[config.mk]
export PLATFORM = ihp-sg13g2
export DESIGN_NAME = reg_wb_arbiter_flat
export DESIGN_NICKNAME = d
export VERILOG_FILES = /design/src/rtl/reg_wb_arbiter_if.sv /design/src/rtl/reg_wb_arbiter.sv /design/src/flat_wrapper.sv
export SDC_FILE = /design/constraint.sdc
export NUM_CORES = 1
export LEC_CHECK = 0
export ABC_AREA = 1
export BUFFER_PORTS_ARGS = -buffer_cell sg13g2_buf_2
export CORE_MARGIN = 24
export CORE_UTILIZATION = 53
export DETAILED_ROUTE_END_ITERATION = 7
export GPL_TIMING_DRIVEN = 0
export PLACE_DENSITY = 0.87
export SYNTH_ARGS = -nofsm -noshare
export SYNTH_HDL_FRONTEND = slang
export SYNTH_SLANG_ARGS = --single-unit
[constraint.sdc]
create_clock -name clk -period 2.4 [get_ports clk]
set_input_delay 0.48 -clock clk [delete_from_list [all_inputs] [get_ports clk]]
set_output_delay 0.48 -clock clk [all_outputs]
set_load 0.005 [all_outputs]
[src/rtl/reg_wb_arbiter_if.sv]
// Writeback request, register-file write/carry port and scoreboard signals shared by
// the ALU/load requesters, decode and the reg_wb_arbiter.
interface reg_wb_arbiter_if #(
  parameter int num_regs  = 13,
  parameter int reg_width = 8
);
  localparam int aw = $clog2(num_regs);

  logic                 a_valid;
  logic                 a_ready;
  logic [aw-1:0]        a_addr;
  logic [reg_width-1:0] a_data;
  logic                 a_clear;
  logic                 a_car_we;
  logic [reg_width-1:0] a_car;

  logic                 m_valid;
  logic                 m_ready;
  logic [aw-1:0]        m_addr;
  logic [reg_width-1:0] m_data;

  logic                 res_valid;
  logic [aw-1:0]        res_addr;

  logic                 reg_write;
  logic                 reg_clear;
  logic [aw-1:0]        rd_addr;
  logic [reg_width-1:0] rd_in;
  logic                 car_write;
  logic [reg_width-1:0] car_in;
  logic [num_regs-1:0]  busy_mask;
  logic                 addr_err;

  modport slave (
    input  a_valid, a_addr, a_data, a_clear, a_car_we, a_car,
    input  m_valid, m_addr, m_data,
    input  res_valid, res_addr,
    output a_ready, m_ready,
    output reg_write, reg_clear, rd_addr, rd_in, car_write, car_in,
    output busy_mask, addr_err
  );

  modport master (
    output a_valid, a_addr, a_data, a_clear, a_car_we, a_car,
    output m_valid, m_addr, m_data,
    output res_valid, res_addr,
    input  a_ready, m_ready,
    input  reg_write, reg_clear, rd_addr, rd_in, car_write, car_in,
    input  busy_mask, addr_err
  );
endinterface

[src/rtl/reg_wb_arbiter.sv]
// Round-robin arbiter for the register-file write/carry port between ALU and load writeback,
// with registered outputs (one cycle after transfer) and a per-register pending-write scoreboard.
module reg_wb_arbiter #(
  parameter int num_regs  = 13,
  parameter int reg_width = 8
) (
  input  logic             clk,
  input  logic             rst,
  reg_wb_arbiter_if.slave  bus
);
  localparam int            aw      = $clog2(num_regs);
  localparam int            car_idx = num_regs - 1;
  localparam logic [aw:0]   n_regs  = num_regs[aw:0];

  typedef enum logic {GRANT_ALU = 1'b0, GRANT_MEM = 1'b1} grant_e;

  grant_e               last_grant_q, last_grant_d;
  logic                 reg_write_q, reg_write_d;
  logic                 reg_clear_q, reg_clear_d;
  logic [aw-1:0]        rd_addr_q, rd_addr_d;
  logic [reg_width-1:0] rd_in_q, rd_in_d;
  logic                 car_write_q, car_write_d;
  logic [reg_width-1:0] car_in_q, car_in_d;
  logic                 addr_err_q, addr_err_d;
  logic [num_regs-1:0]  busy_q, busy_d;

  logic          grant_a, grant_m;
  logic [aw-1:0] sel_addr;
  logic          sel_ok, sel_nz, res_ok;

  // Both requesting: the side that did not win last time gets the port.
  always_comb begin
    grant_a  = bus.a_valid && (!bus.m_valid || (last_grant_q == GRANT_MEM));
    grant_m  = bus.m_valid && !grant_a;
    sel_addr = grant_a ? bus.a_addr : bus.m_addr;
    sel_ok   = ({1'b0, sel_addr} < n_regs);
    sel_nz   = (sel_addr != '0);
    res_ok   = bus.res_valid && ({1'b0, bus.res_addr} < n_regs) && (bus.res_addr != '0);
  end

  assign bus.a_ready = grant_a;
  assign bus.m_ready = grant_m;

  always_comb begin
    last_grant_d = last_grant_q;
    reg_write_d  = 1'b0;
    reg_clear_d  = 1'b0;
    car_write_d  = 1'b0;
    addr_err_d   = 1'b0;
    rd_addr_d    = rd_addr_q;
    rd_in_d      = rd_in_q;
    car_in_d     = car_in_q;
    busy_d       = busy_q;

    if (grant_a || grant_m) begin
      last_grant_d = grant_a ? GRANT_ALU : GRANT_MEM;
      rd_addr_d    = sel_addr;
      reg_write_d  = sel_ok && sel_nz;
      addr_err_d   = !sel_ok;
      if (sel_ok) begin
        busy_d[sel_addr] = 1'b0;
      end
    end

    if (grant_a) begin
      reg_clear_d = bus.a_clear && sel_ok && sel_nz;
      rd_in_d     = bus.a_clear ? '0 : bus.a_data;
      car_write_d = bus.a_car_we;
      if (bus.a_car_we) begin
        car_in_d        = bus.a_car;
        busy_d[car_idx] = 1'b0;
      end
    end else if (grant_m) begin
      rd_in_d = bus.m_data;
    end

    // Applied after release so a same-cycle reserve of the same register wins.
    if (res_ok) begin
      busy_d[bus.res_addr] = 1'b1;
    end
  end

  always_ff @(posedge clk or posedge rst) begin
    if (rst) begin
      last_grant_q <= GRANT_MEM;
      reg_write_q  <= 1'b0;
      reg_clear_q  <= 1'b0;
      rd_addr_q    <= '0;
      rd_in_q      <= '0;
      car_write_q  <= 1'b0;
      car_in_q     <= '0;
      addr_err_q   <= 1'b0;
      busy_q       <= '0;
    end else begin
      last_grant_q <= last_grant_d;
      reg_write_q  <= reg_write_d;
      reg_clear_q  <= reg_clear_d;
      rd_addr_q    <= rd_addr_d;
      rd_in_q      <= rd_in_d;
      car_write_q  <= car_write_d;
      car_in_q     <= car_in_d;
      addr_err_q   <= addr_err_d;
      busy_q       <= busy_d;
    end
  end

  assign bus.reg_write = reg_write_q;
  assign bus.reg_clear = reg_clear_q;
  assign bus.rd_addr   = rd_addr_q;
  assign bus.rd_in     = rd_in_q;
  assign bus.car_write = car_write_q;
  assign bus.car_in    = car_in_q;
  assign bus.addr_err  = addr_err_q;
  assign bus.busy_mask = busy_q;
endmodule

[src/flat_wrapper.sv]
// flat-port wrapper written by rule: the top's interface ports become plain ports
module reg_wb_arbiter_flat 
#(
  parameter int num_regs  = 13,
  parameter int reg_width = 8
)
  (clk, rst, bus_a_valid, bus_a_addr, bus_a_data, bus_a_clear, bus_a_car_we, bus_a_car, bus_m_valid, bus_m_addr, bus_m_data, bus_res_valid, bus_res_addr, bus_a_ready, bus_m_ready, bus_reg_write, bus_reg_clear, bus_rd_addr, bus_rd_in, bus_car_write, bus_car_in, bus_busy_mask, bus_addr_err);
  reg_wb_arbiter_if #(.num_regs(num_regs), .reg_width(reg_width)) bus_i ();
  input  logic clk;
  input  logic rst;
  input wire logic [$bits(bus_i.a_valid)-1:0] bus_a_valid;
  input wire logic [$bits(bus_i.a_addr)-1:0] bus_a_addr;
  input wire logic [$bits(bus_i.a_data)-1:0] bus_a_data;
  input wire logic [$bits(bus_i.a_clear)-1:0] bus_a_clear;
  input wire logic [$bits(bus_i.a_car_we)-1:0] bus_a_car_we;
  input wire logic [$bits(bus_i.a_car)-1:0] bus_a_car;
  input wire logic [$bits(bus_i.m_valid)-1:0] bus_m_valid;
  input wire logic [$bits(bus_i.m_addr)-1:0] bus_m_addr;
  input wire logic [$bits(bus_i.m_data)-1:0] bus_m_data;
  input wire logic [$bits(bus_i.res_valid)-1:0] bus_res_valid;
  input wire logic [$bits(bus_i.res_addr)-1:0] bus_res_addr;
  output wire logic [$bits(bus_i.a_ready)-1:0] bus_a_ready;
  output wire logic [$bits(bus_i.m_ready)-1:0] bus_m_ready;
  output wire logic [$bits(bus_i.reg_write)-1:0] bus_reg_write;
  output wire logic [$bits(bus_i.reg_clear)-1:0] bus_reg_clear;
  output wire logic [$bits(bus_i.rd_addr)-1:0] bus_rd_addr;
  output wire logic [$bits(bus_i.rd_in)-1:0] bus_rd_in;
  output wire logic [$bits(bus_i.car_write)-1:0] bus_car_write;
  output wire logic [$bits(bus_i.car_in)-1:0] bus_car_in;
  output wire logic [$bits(bus_i.busy_mask)-1:0] bus_busy_mask;
  output wire logic [$bits(bus_i.addr_err)-1:0] bus_addr_err;
  assign bus_i.a_valid = bus_a_valid;
  assign bus_i.a_addr = bus_a_addr;
  assign bus_i.a_data = bus_a_data;
  assign bus_i.a_clear = bus_a_clear;
  assign bus_i.a_car_we = bus_a_car_we;
  assign bus_i.a_car = bus_a_car;
  assign bus_i.m_valid = bus_m_valid;
  assign bus_i.m_addr = bus_m_addr;
  assign bus_i.m_data = bus_m_data;
  assign bus_i.res_valid = bus_res_valid;
  assign bus_i.res_addr = bus_res_addr;
  assign bus_a_ready = bus_i.a_ready;
  assign bus_m_ready = bus_i.m_ready;
  assign bus_reg_write = bus_i.reg_write;
  assign bus_reg_clear = bus_i.reg_clear;
  assign bus_rd_addr = bus_i.rd_addr;
  assign bus_rd_in = bus_i.rd_in;
  assign bus_car_write = bus_i.car_write;
  assign bus_car_in = bus_i.car_in;
  assign bus_busy_mask = bus_i.busy_mask;
  assign bus_addr_err = bus_i.addr_err;
  reg_wb_arbiter #(.num_regs(num_regs), .reg_width(reg_width)) u_core (.clk(clk), .rst(rst), .bus(bus_i));
endmodule
==> results summary, run 1 <==
The top cell types in the final layout, fill and taps aside, are 81 x sg13g2_buf_2, 59 x sg13g2_nand2_1, 38 x sg13g2_dfrbpq_1. The number of placement rows came out at 20. The cell leakage power came out at about 130 nW. The synthesized netlist devotes around 7.0% of its cell area to compound gates.

The leftover overflow at the end of global routing came out at 0. STA classifies the critical path startpoint as a primary input. The worst stage delay on the critical path came out at around 150 ps.

The area growth from synthesis to layout is 29.3%. The shortest clock period the worst path allows after layout came out at approximately 1500 ps. The slowest stage of the critical path belongs to the cell sg13g2_inv_1.

The transition at the pin with the smallest max-transition slack is ~230 ps. The reg-to-reg setup timing slack came out at ~1100 ps. In the finished design, the share of the clock period the worst path needs comes to roughly 63%.

The maximum fanout along the worst path came out at 8. The max-slew violation count came to 0. For the worst-skew pair, the clock arrives at the later sink with an insertion delay of 220 ps.

The number of nets in the final layout came out at 344. The starting DRC count in detailed routing came out at between 100 and 150. The post-CTS setup buffer count came out at 0. The worst vdd rail ir drop came out at about 2.5 mV. The half-perimeter wire length after detailed placement is ~6.2 mm.

The number of warnings issued by yosys came out at 1. Of the total synthesized cell area, the portion taken by XOR and XNOR cells is 0%. The ratio of cells with drive above 1 in the final layout came out at 32.9%. The via count of the first global-routing pass came out at around 1700. The worst setup path is captured at a primary output. The worst-case clock buffer depth came out at 2. The post-detailed-route count of antenna-violating nets came out at 0. sg13g2_dfrbpq_1 takes more of the synthesized area than any other cell. The region available for standard cell placement spans around 5900 µm².

The hold-critical path depth is 2. The count of inserted antenna diode cells is 0. The number of buffers inserted during clock tree synthesis is 9.

The clock net in this run drives a total of 38 sinks. The clock-pin slew on the worst setup and hold paths came out at roughly 40 ps. The combinational family with the most area after synthesis is simple AND/OR/NAND/NOR gates.

In the post-synthesis netlist, the biggest area contributors are sg13g2_dfrbpq_1 57%, sg13g2_nand2_1 13%, sg13g2_mux2_1 4.5%. The run finished with clean final reports. For this run, design rule violations remaining after detail routing come to 0.

Setup violations remaining at the end of the flow were counted as 0. The synthesized netlist occupies a cell area of between 3000 and 4000 µm². The worst endpoint required time came out at 1920 ps. The area enclosed by the die boundary came out at ~16000 µm². The final routed wire length divided by cell count is roughly 25 µm. The share of cell area taken by muxes after synthesis is between 4 and 5%. The share of Yosys cell area claimed by the top area cell type is between 50% and 60%. The number of gates given a new drive strength after cts came out at 0. The max-fanout violation count came to 0. In this run the power density over the cells is ~360 nW/µm². The clock tree skew after final layout is around 4.2 ps. The sum of negative setup slack came out at 0 ps. The terminus of the critical flop-to-flop path is u_core.bus.busy_mask[7]. The relative max-transition margin came out at between 90% and 100%. The largest net degree at the start of global routing is 9.

Setup repair after global routing left no endpoint under its margin. TritonCTS built the clock tree. The port buffer count came out at 80. The overall power came out at ~1.5 mW. For this run, the register share of the synthesized area comes to between 50 and 60%. Clock tree synthesis selected as its root buffer the cell sg13g2_buf_4.

Leaving out fill and tap cells, the most frequent cell in the layout is sg13g2_buf_2. The simple-gate share of the synthesized area is 27.5%. The overall track demand over capacity in global routing is about 6.5%. For hold timing, the worst endpoint is u_core.bus.busy_mask[0].

The count of unique library cells instantiated by Yosys is 21. The worst hold path belongs to the class flop to flop. Data on the critical path arrives at its endpoint at between 1000 and 1500 ps. The last weighted congestion value of the routability-driven placer came out at about 0.55. The die height is 126 µm. The post-synthesis register bit count is 38. In the routed layout, each cell is associated on average with a via count of approximately 5.4.

The count of vias placed by the detailed router is between 1500 and 2000. In this run the most critical hold path is launched from u_core.bus.busy_mask[0]. The count of H-tree levels built during CTS came out at 3. The tapcell count came out at 0. Max-cap violations in this run came to 0.

The horizontal die dimension came out at approximately 130 µm. By startpoint and endpoint, the worst setup path is classified as primary input to primary output. Walking the worst path, the cells encountered are buf_2 > nand2_2 > nand2_2 > inv_1 > nor2b_1 > buf_2. The global-route wire length before repair is 11.2 mm. The number of antenna violations at the first check in global routing is 0. The effective utilization at floorplan came out at 55.1%. Hold repair after CTS inserted 0 buffers. In this run the critical register-to-register path is launched from u_core.last_grant_q. The synthesized area per cell is roughly 16 µm². For the worst flop-to-flop path, the logic depth is 9.

The synthesized netlist cell count is ~200. The final count of hold timing violations came out at 0. The net count after synthesis is around 240. The top-level I/O count came out at slightly above 80. The detailed-routing iteration count for the pre-antenna-repair pass came out at 4. The total length of routed wires is ~7.5 mm. Derived from the worst setup path, the maximum achievable clock frequency is approximately 670 MHz.
-- power breakdown --
group          switching [mW]  total, mW  internal [mW]
clock network           0.137      0.277          0.140
logic                   0.118      0.244          0.126
registers              0.0316       1.02          0.985
total                   0.287       1.54           1.25
-- final cells by class --
type | instances | area (µm²)
inverters | 11 | 59.9
plain buffers | 6 | 68.9
fillers | 283 | 1700
multi-input cells | 143 | 1270
repair buffers | 92 | 813
flip-flops and latches | 38 | 1860
clock inverters | 2 | 10.9
clock buffers | 9 | 131
-- worst max-delay path, delay by kind of cell --
| kind | cells | cell delay (ps) |
|---|---|---|
| AND/OR/NAND/NOR | 3 | 250 |
| buffers and inverters | 3 | 300 |
-- cell families (layout without fill, tap and decap cells) --
logic type             Yosys count  in the layout
AOI/OAI and AO/OA               23             23
and+or+nand+nor                112            112
buffers and inverters           17            120
DFF                             38             38
muxes                            8              8
-- cells in the mapped netlist --
master	n
sg13g2_nand2b_1	4
sg13g2_nand3_1	9
sg13g2_nand2_2	5
sg13g2_dfrbpq_1	38
sg13g2_nor3_1	1
sg13g2_nor2_2	2
sg13g2_nor2_1	20
sg13g2_buf_8	1
sg13g2_nand3b_1	1
sg13g2_a21o_1	1
sg13g2_nand2_1	59
sg13g2_a22oi_1	8
sg13g2_mux2_1	8
sg13g2_o21ai_1	10
sg13g2_nor2b_1	7
sg13g2_inv_1	11
sg13g2_buf_2	1
sg13g2_nand4_1	4
sg13g2_buf_1	3
sg13g2_a21oi_1	4
sg13g2_buf_4	1
-- state kept, by name (all words and copies together) (netlist names) --
| name | cells |
|---|---|
| u_core.bus.busy_mask | 13 |
| u_core.bus.car_in | 8 |
| u_core.bus.rd_in | 8 |
| u_core.bus.rd_addr | 4 |
| u_core.bus.addr_err | 1 |
| u_core.bus.car_write | 1 |
| u_core.bus.reg_clear | 1 |
| u_core.bus.reg_write | 1 |
| u_core.last_grant_q | 1 |
-- worst max-delay path by stage --
stage / start / endpoint / slack [ps] / depth (start not counted)
3_3_place_gp: rst / u_core.bus.rd_addr[0] / 780 / 2
3_5_place_dp: bus_m_valid / u_core.bus.busy_mask[7] / 770 / 10
6_report: bus_m_valid / bus_m_ready / 900 / 6
5_1_grt: bus_m_valid / bus_m_ready / 820 / 6
4_1_cts: bus_m_valid / bus_m_ready / 880 / 6
2_1_floorplan: rst / u_core.bus.addr_err / 1050 / 1
-- metrics by stage --
step / std cells / setup slack [ps] / hold slack, ps / util [%] / instance area [µm²]
2_1_floorplan: 198 / 1050 / 253 / - / 3260
4_1_cts: 301 / 880 / 287 / 71.2 / 4210
6_report: 301 / 900 / 282 / 71.2 / 4210
5_1_grt: 301 / 824 / 302 / 71.2 / 4210
3_5_place_dp: 290 / 770 / 274 / 68.8 / 4070
3_3_place_gp: 278 / 776 / 257 / 67.4 / 3980
-- routing by layer --
layer   wire length (µm)  vias up  GRT usage, %  part of all wire, %
Metal5                 0        -             0                    0
Metal4                98        0             0                  1.3
Metal3              3290       26          10.1                   44
Metal2              4110      706          16.6                   55
Metal1                 -      890             -                    -
Note: power is estimated with default switching activity, not from simulation.
==> run 2: changes to the inputs <==
- CORE_UTILIZATION: 53 -> 49
- PLACE_DENSITY: 0.87 -> 0.81
- clock period: 2.4 -> 1.5 ns (I/O delays scaled with it)
==> results summary, run 2 (synthesis results as in run 1) <==
The reg-to-reg setup timing slack is 210 ps (was 1090 ps). The type of the setup path with the least slack is flop to flop (was primary input to primary output). The worst vdd rail ir drop came to 2.57 mV (was 2.48 mV). The horizontal die dimension came to 130 µm (was 126 µm). The terminus of the critical flop-to-flop path is u_core.bus.busy_mask[5] (was u_core.bus.busy_mask[7]). The launching element type of the critical path is a flop (was primary input).

The post-detailed-route count of antenna-violating nets is 0 (unchanged). The CTS tree is built (unchanged). The port buffer count is 80 (unchanged).

The starting DRC count in detailed routing is 69 (was 121). The sort of element at the end of the critical path is a flop (was primary output). The number of nets in the final layout came out at 344 (unchanged). The termination of the worst setup path was u_core.bus.busy_mask[5] (was bus_m_ready). Commonest cells after routing, fill and taps aside: 81 x sg13g2_buf_2, 59 x sg13g2_nand2_1, 38 x sg13g2_dfrbpq_1 (unchanged). Run status: finished, final reports clean (unchanged). The power per standard cell area came out at 584 nW/µm² (was 365 nW/µm²). The total DRC errors in the routed layout came out at 0 (unchanged). The average via count per standard cell is 5.44 (was 5.39).

The effective utilization at floorplan is 53.1% (was 55.1%). Unrepaired setup endpoints after global routing: false (unchanged). The worst path buffer plus inverter count was 2 (was 3).

The count of vias placed by the detailed router is 1637 (was 1622). The final count of hold timing violations is 0 (unchanged). The quantity of hold-fixing buffers added after cts is 0 (unchanged).

The later-pin clock latency in the skew report came out at 220 ps (about the same). The area of the core is 6130 µm² (was 5910 µm²). The maximum achievable frequency came out at approximately 780 MHz. The half-perimeter wire length after detailed placement is 6.41 mm (was 6.24 mm). The shortest clock period the worst path allows after layout came out at ~1300 ps. The cell with the most instances on the worst path is sg13g2_nand2_1. The post-CTS setup buffer count came out at 0 (unchanged). The number of buffers inserted during clock tree synthesis came out at 9 (unchanged). The final number of setup-violating endpoints was 0 (unchanged). The max-fanout violation count was 0 (unchanged). The count of inserted antenna diode cells is 0 (unchanged). The worst-case clock buffer depth came out at 2 (unchanged). The detailed-routing iteration count for the pre-antenna-repair pass came out at 4 (unchanged). The last weighted congestion value of the routability-driven placer is 0.515 (was 0.551). The number of placement rows came out at 20 (unchanged). The standard cell with the maximum stage delay on the critical path is sg13g2_dfrbpq_1 (was sg13g2_inv_1). The arrival time of the worst setup path came out at 1400 ps (was 1020 ps).

The area enclosed by the die boundary is 16800 µm² (was 16000 µm²). The worst path uses between 80 and 90% of the clock period. The highest-utilization routing layer at the global route stage is Metal2 (unchanged). The total of max-cap violations is 0 (unchanged).

The path class of the lowest-slack min-delay path is primary input to flop (was flop to flop). The root buffer cell is sg13g2_buf_4 (unchanged). The number of flip-flops in the largest register is 13 (unchanged). The worst-case reg-to-reg path depth came out at 9 (unchanged). The via count of the first global-routing pass was 1747 (was 1668). The most common library cell in the layout ignoring fill and taps is sg13g2_buf_2 (unchanged). CP cell instances: nand2_2 > nand2_2 > buf_8 > buf_1 > o21ai_1 > nor2_1 > nand2_1 > nand2_1 > nand2_1 (was buf_2 > nand2_2 > nand2_2 > inv_1 > nor2b_1 > buf_2). The ratio of cells with drive above 1 in the final layout came to 32.9% (unchanged). The total length of routed wires came out at 7.70 mm (was 7.50 mm). The number of clock sinks is 38 (unchanged). The largest net degree at the start of global routing came out at 9 (unchanged).

The final routed wire length divided by cell count came out at 25.6 µm (was 24.9 µm). The global-route wire length before repair was 11.6 mm (was 11.2 mm). The synthesis-to-layout area growth is 29.3% (unchanged). The number of gates given a new drive strength after cts came out at 0 (unchanged).

The cell leakage power is 145 nW (was 133 nW). The overall track demand over capacity in global routing came to 6.63% (was 6.47%). The leftover overflow at the end of global routing was 0 (unchanged). The path length in cells of the critical path is 9 (was 6). The critical path launch point was u_core.last_grant_q (was bus_m_valid). The clock tree skew after final layout is 4.89 ps (was 4.18 ps). The count of H-tree levels built during CTS came out at 3 (unchanged).

The top-level I/O count is 82 (unchanged). The sum of negative setup slack came out at 0 ps (unchanged). The global-route track usage on Metal4 is 0% (unchanged). The global routing Metal2 resource utilization is 17.3% (was 16.6%). The launch point of the worst reg-to-reg path is u_core.last_grant_q (unchanged).

The relative max-transition margin is 89.6% (was 91.0%). The tapcell count is 0 (unchanged). The transition at the pin with the smallest max-transition slack is 260 ps (was 225 ps). The clock-pin slew on the worst setup and hold paths is 40 ps (about the same). The max-slew violation count came out at 0 (unchanged). The post-placement cell area was 4070 µm² (unchanged).

The overall power came to 2.46 mW (was 1.54 mW). The gate family responsible for the most delay along the worst path is simple AND/OR/NAND/NOR gates (was buffers and inverters). The worst endpoint required time came out at 1610 ps (was 1920 ps). The final instance area is 4210 µm² (unchanged). The die height came out at 130 µm (was 126 µm).

The maximum fanout along the worst path was 8 (unchanged). The Metal3 layer usage reported by global route came to 10.0% (was 10.1%). The number of antenna violations at the first check in global routing is 0 (unchanged). The worst stage delay on the critical path came to 190 ps (was 150 ps).
[run 2: cell counts in the layout (fill, tap and decap cells not counted)]
Identical to the previous run, type by type.
[run 2: cell type report]
type | count | area (µm²)
Fill cell | 309 | 1920
Sequential cell | 38 | 1860
Multi-Input combinational cell | 143 | 1270
Timing Repair Buffer | 92 | 813
Clock buffer | 9 | 131
Buffer | 6 | 68.9
Inverter | 11 | 59.9
Clock inverter | 2 | 10.9
[run 2: power by group]
group / total (mW) / internal (mW) / switching (mW)
registers: 1.62 / 1.58 / 0.0493
logic: 0.388 / 0.201 / 0.187
clock network: 0.445 / 0.224 / 0.221
total: 2.46 / 2.00 / 0.458
[run 2: worst min path at each step]
stage	cells past startpoint	to	startpoint
finish	3	u_core.bus.reg_clear	bus_a_clear
global route	3	u_core.bus.reg_clear	bus_a_clear
CTS	3	u_core.bus.reg_clear	bus_a_clear
detailed placement	2	u_core.bus.busy_mask[0]	u_core.bus.busy_mask[0]
global placement	2	u_core.bus.busy_mask[0]	u_core.bus.busy_mask[0]
floorplan	2	u_core.bus.busy_mask[0]	u_core.bus.busy_mask[0]
[run 2: worst reg2reg max path, stage delays in order (launching register included)]
cell	delay, ps
sg13g2_dfrbpq_1	190
sg13g2_nand2_2	90
sg13g2_nand2_2	110
sg13g2_buf_8	100
sg13g2_buf_1	170
sg13g2_o21ai_1	150
sg13g2_nor2_1	190
sg13g2_nand2_1	90
sg13g2_nand2_1	50
sg13g2_nand2_1	40
[run 2: through the flow]
stage | instances | utilization, % | hold slack (ps) | worst slack (ps)
6_report | 301 | 68.7 | 248 | 212
2_1_floorplan | 198 | - | 253 | 331
3_3_place_gp | 278 | 65.0 | 258 | 27.6
3_5_place_dp | 290 | 66.4 | 270 | 31.0
5_1_grt | 301 | 68.7 | 218 | 55.1
4_1_cts | 301 | 68.7 | 233 | 204
[run 2: layer usage]
metal	wire (µm)	part of all wire, %
Metal5	0	0
Metal4	158	2.1
Metal2	4160	54
Metal3	3380	44
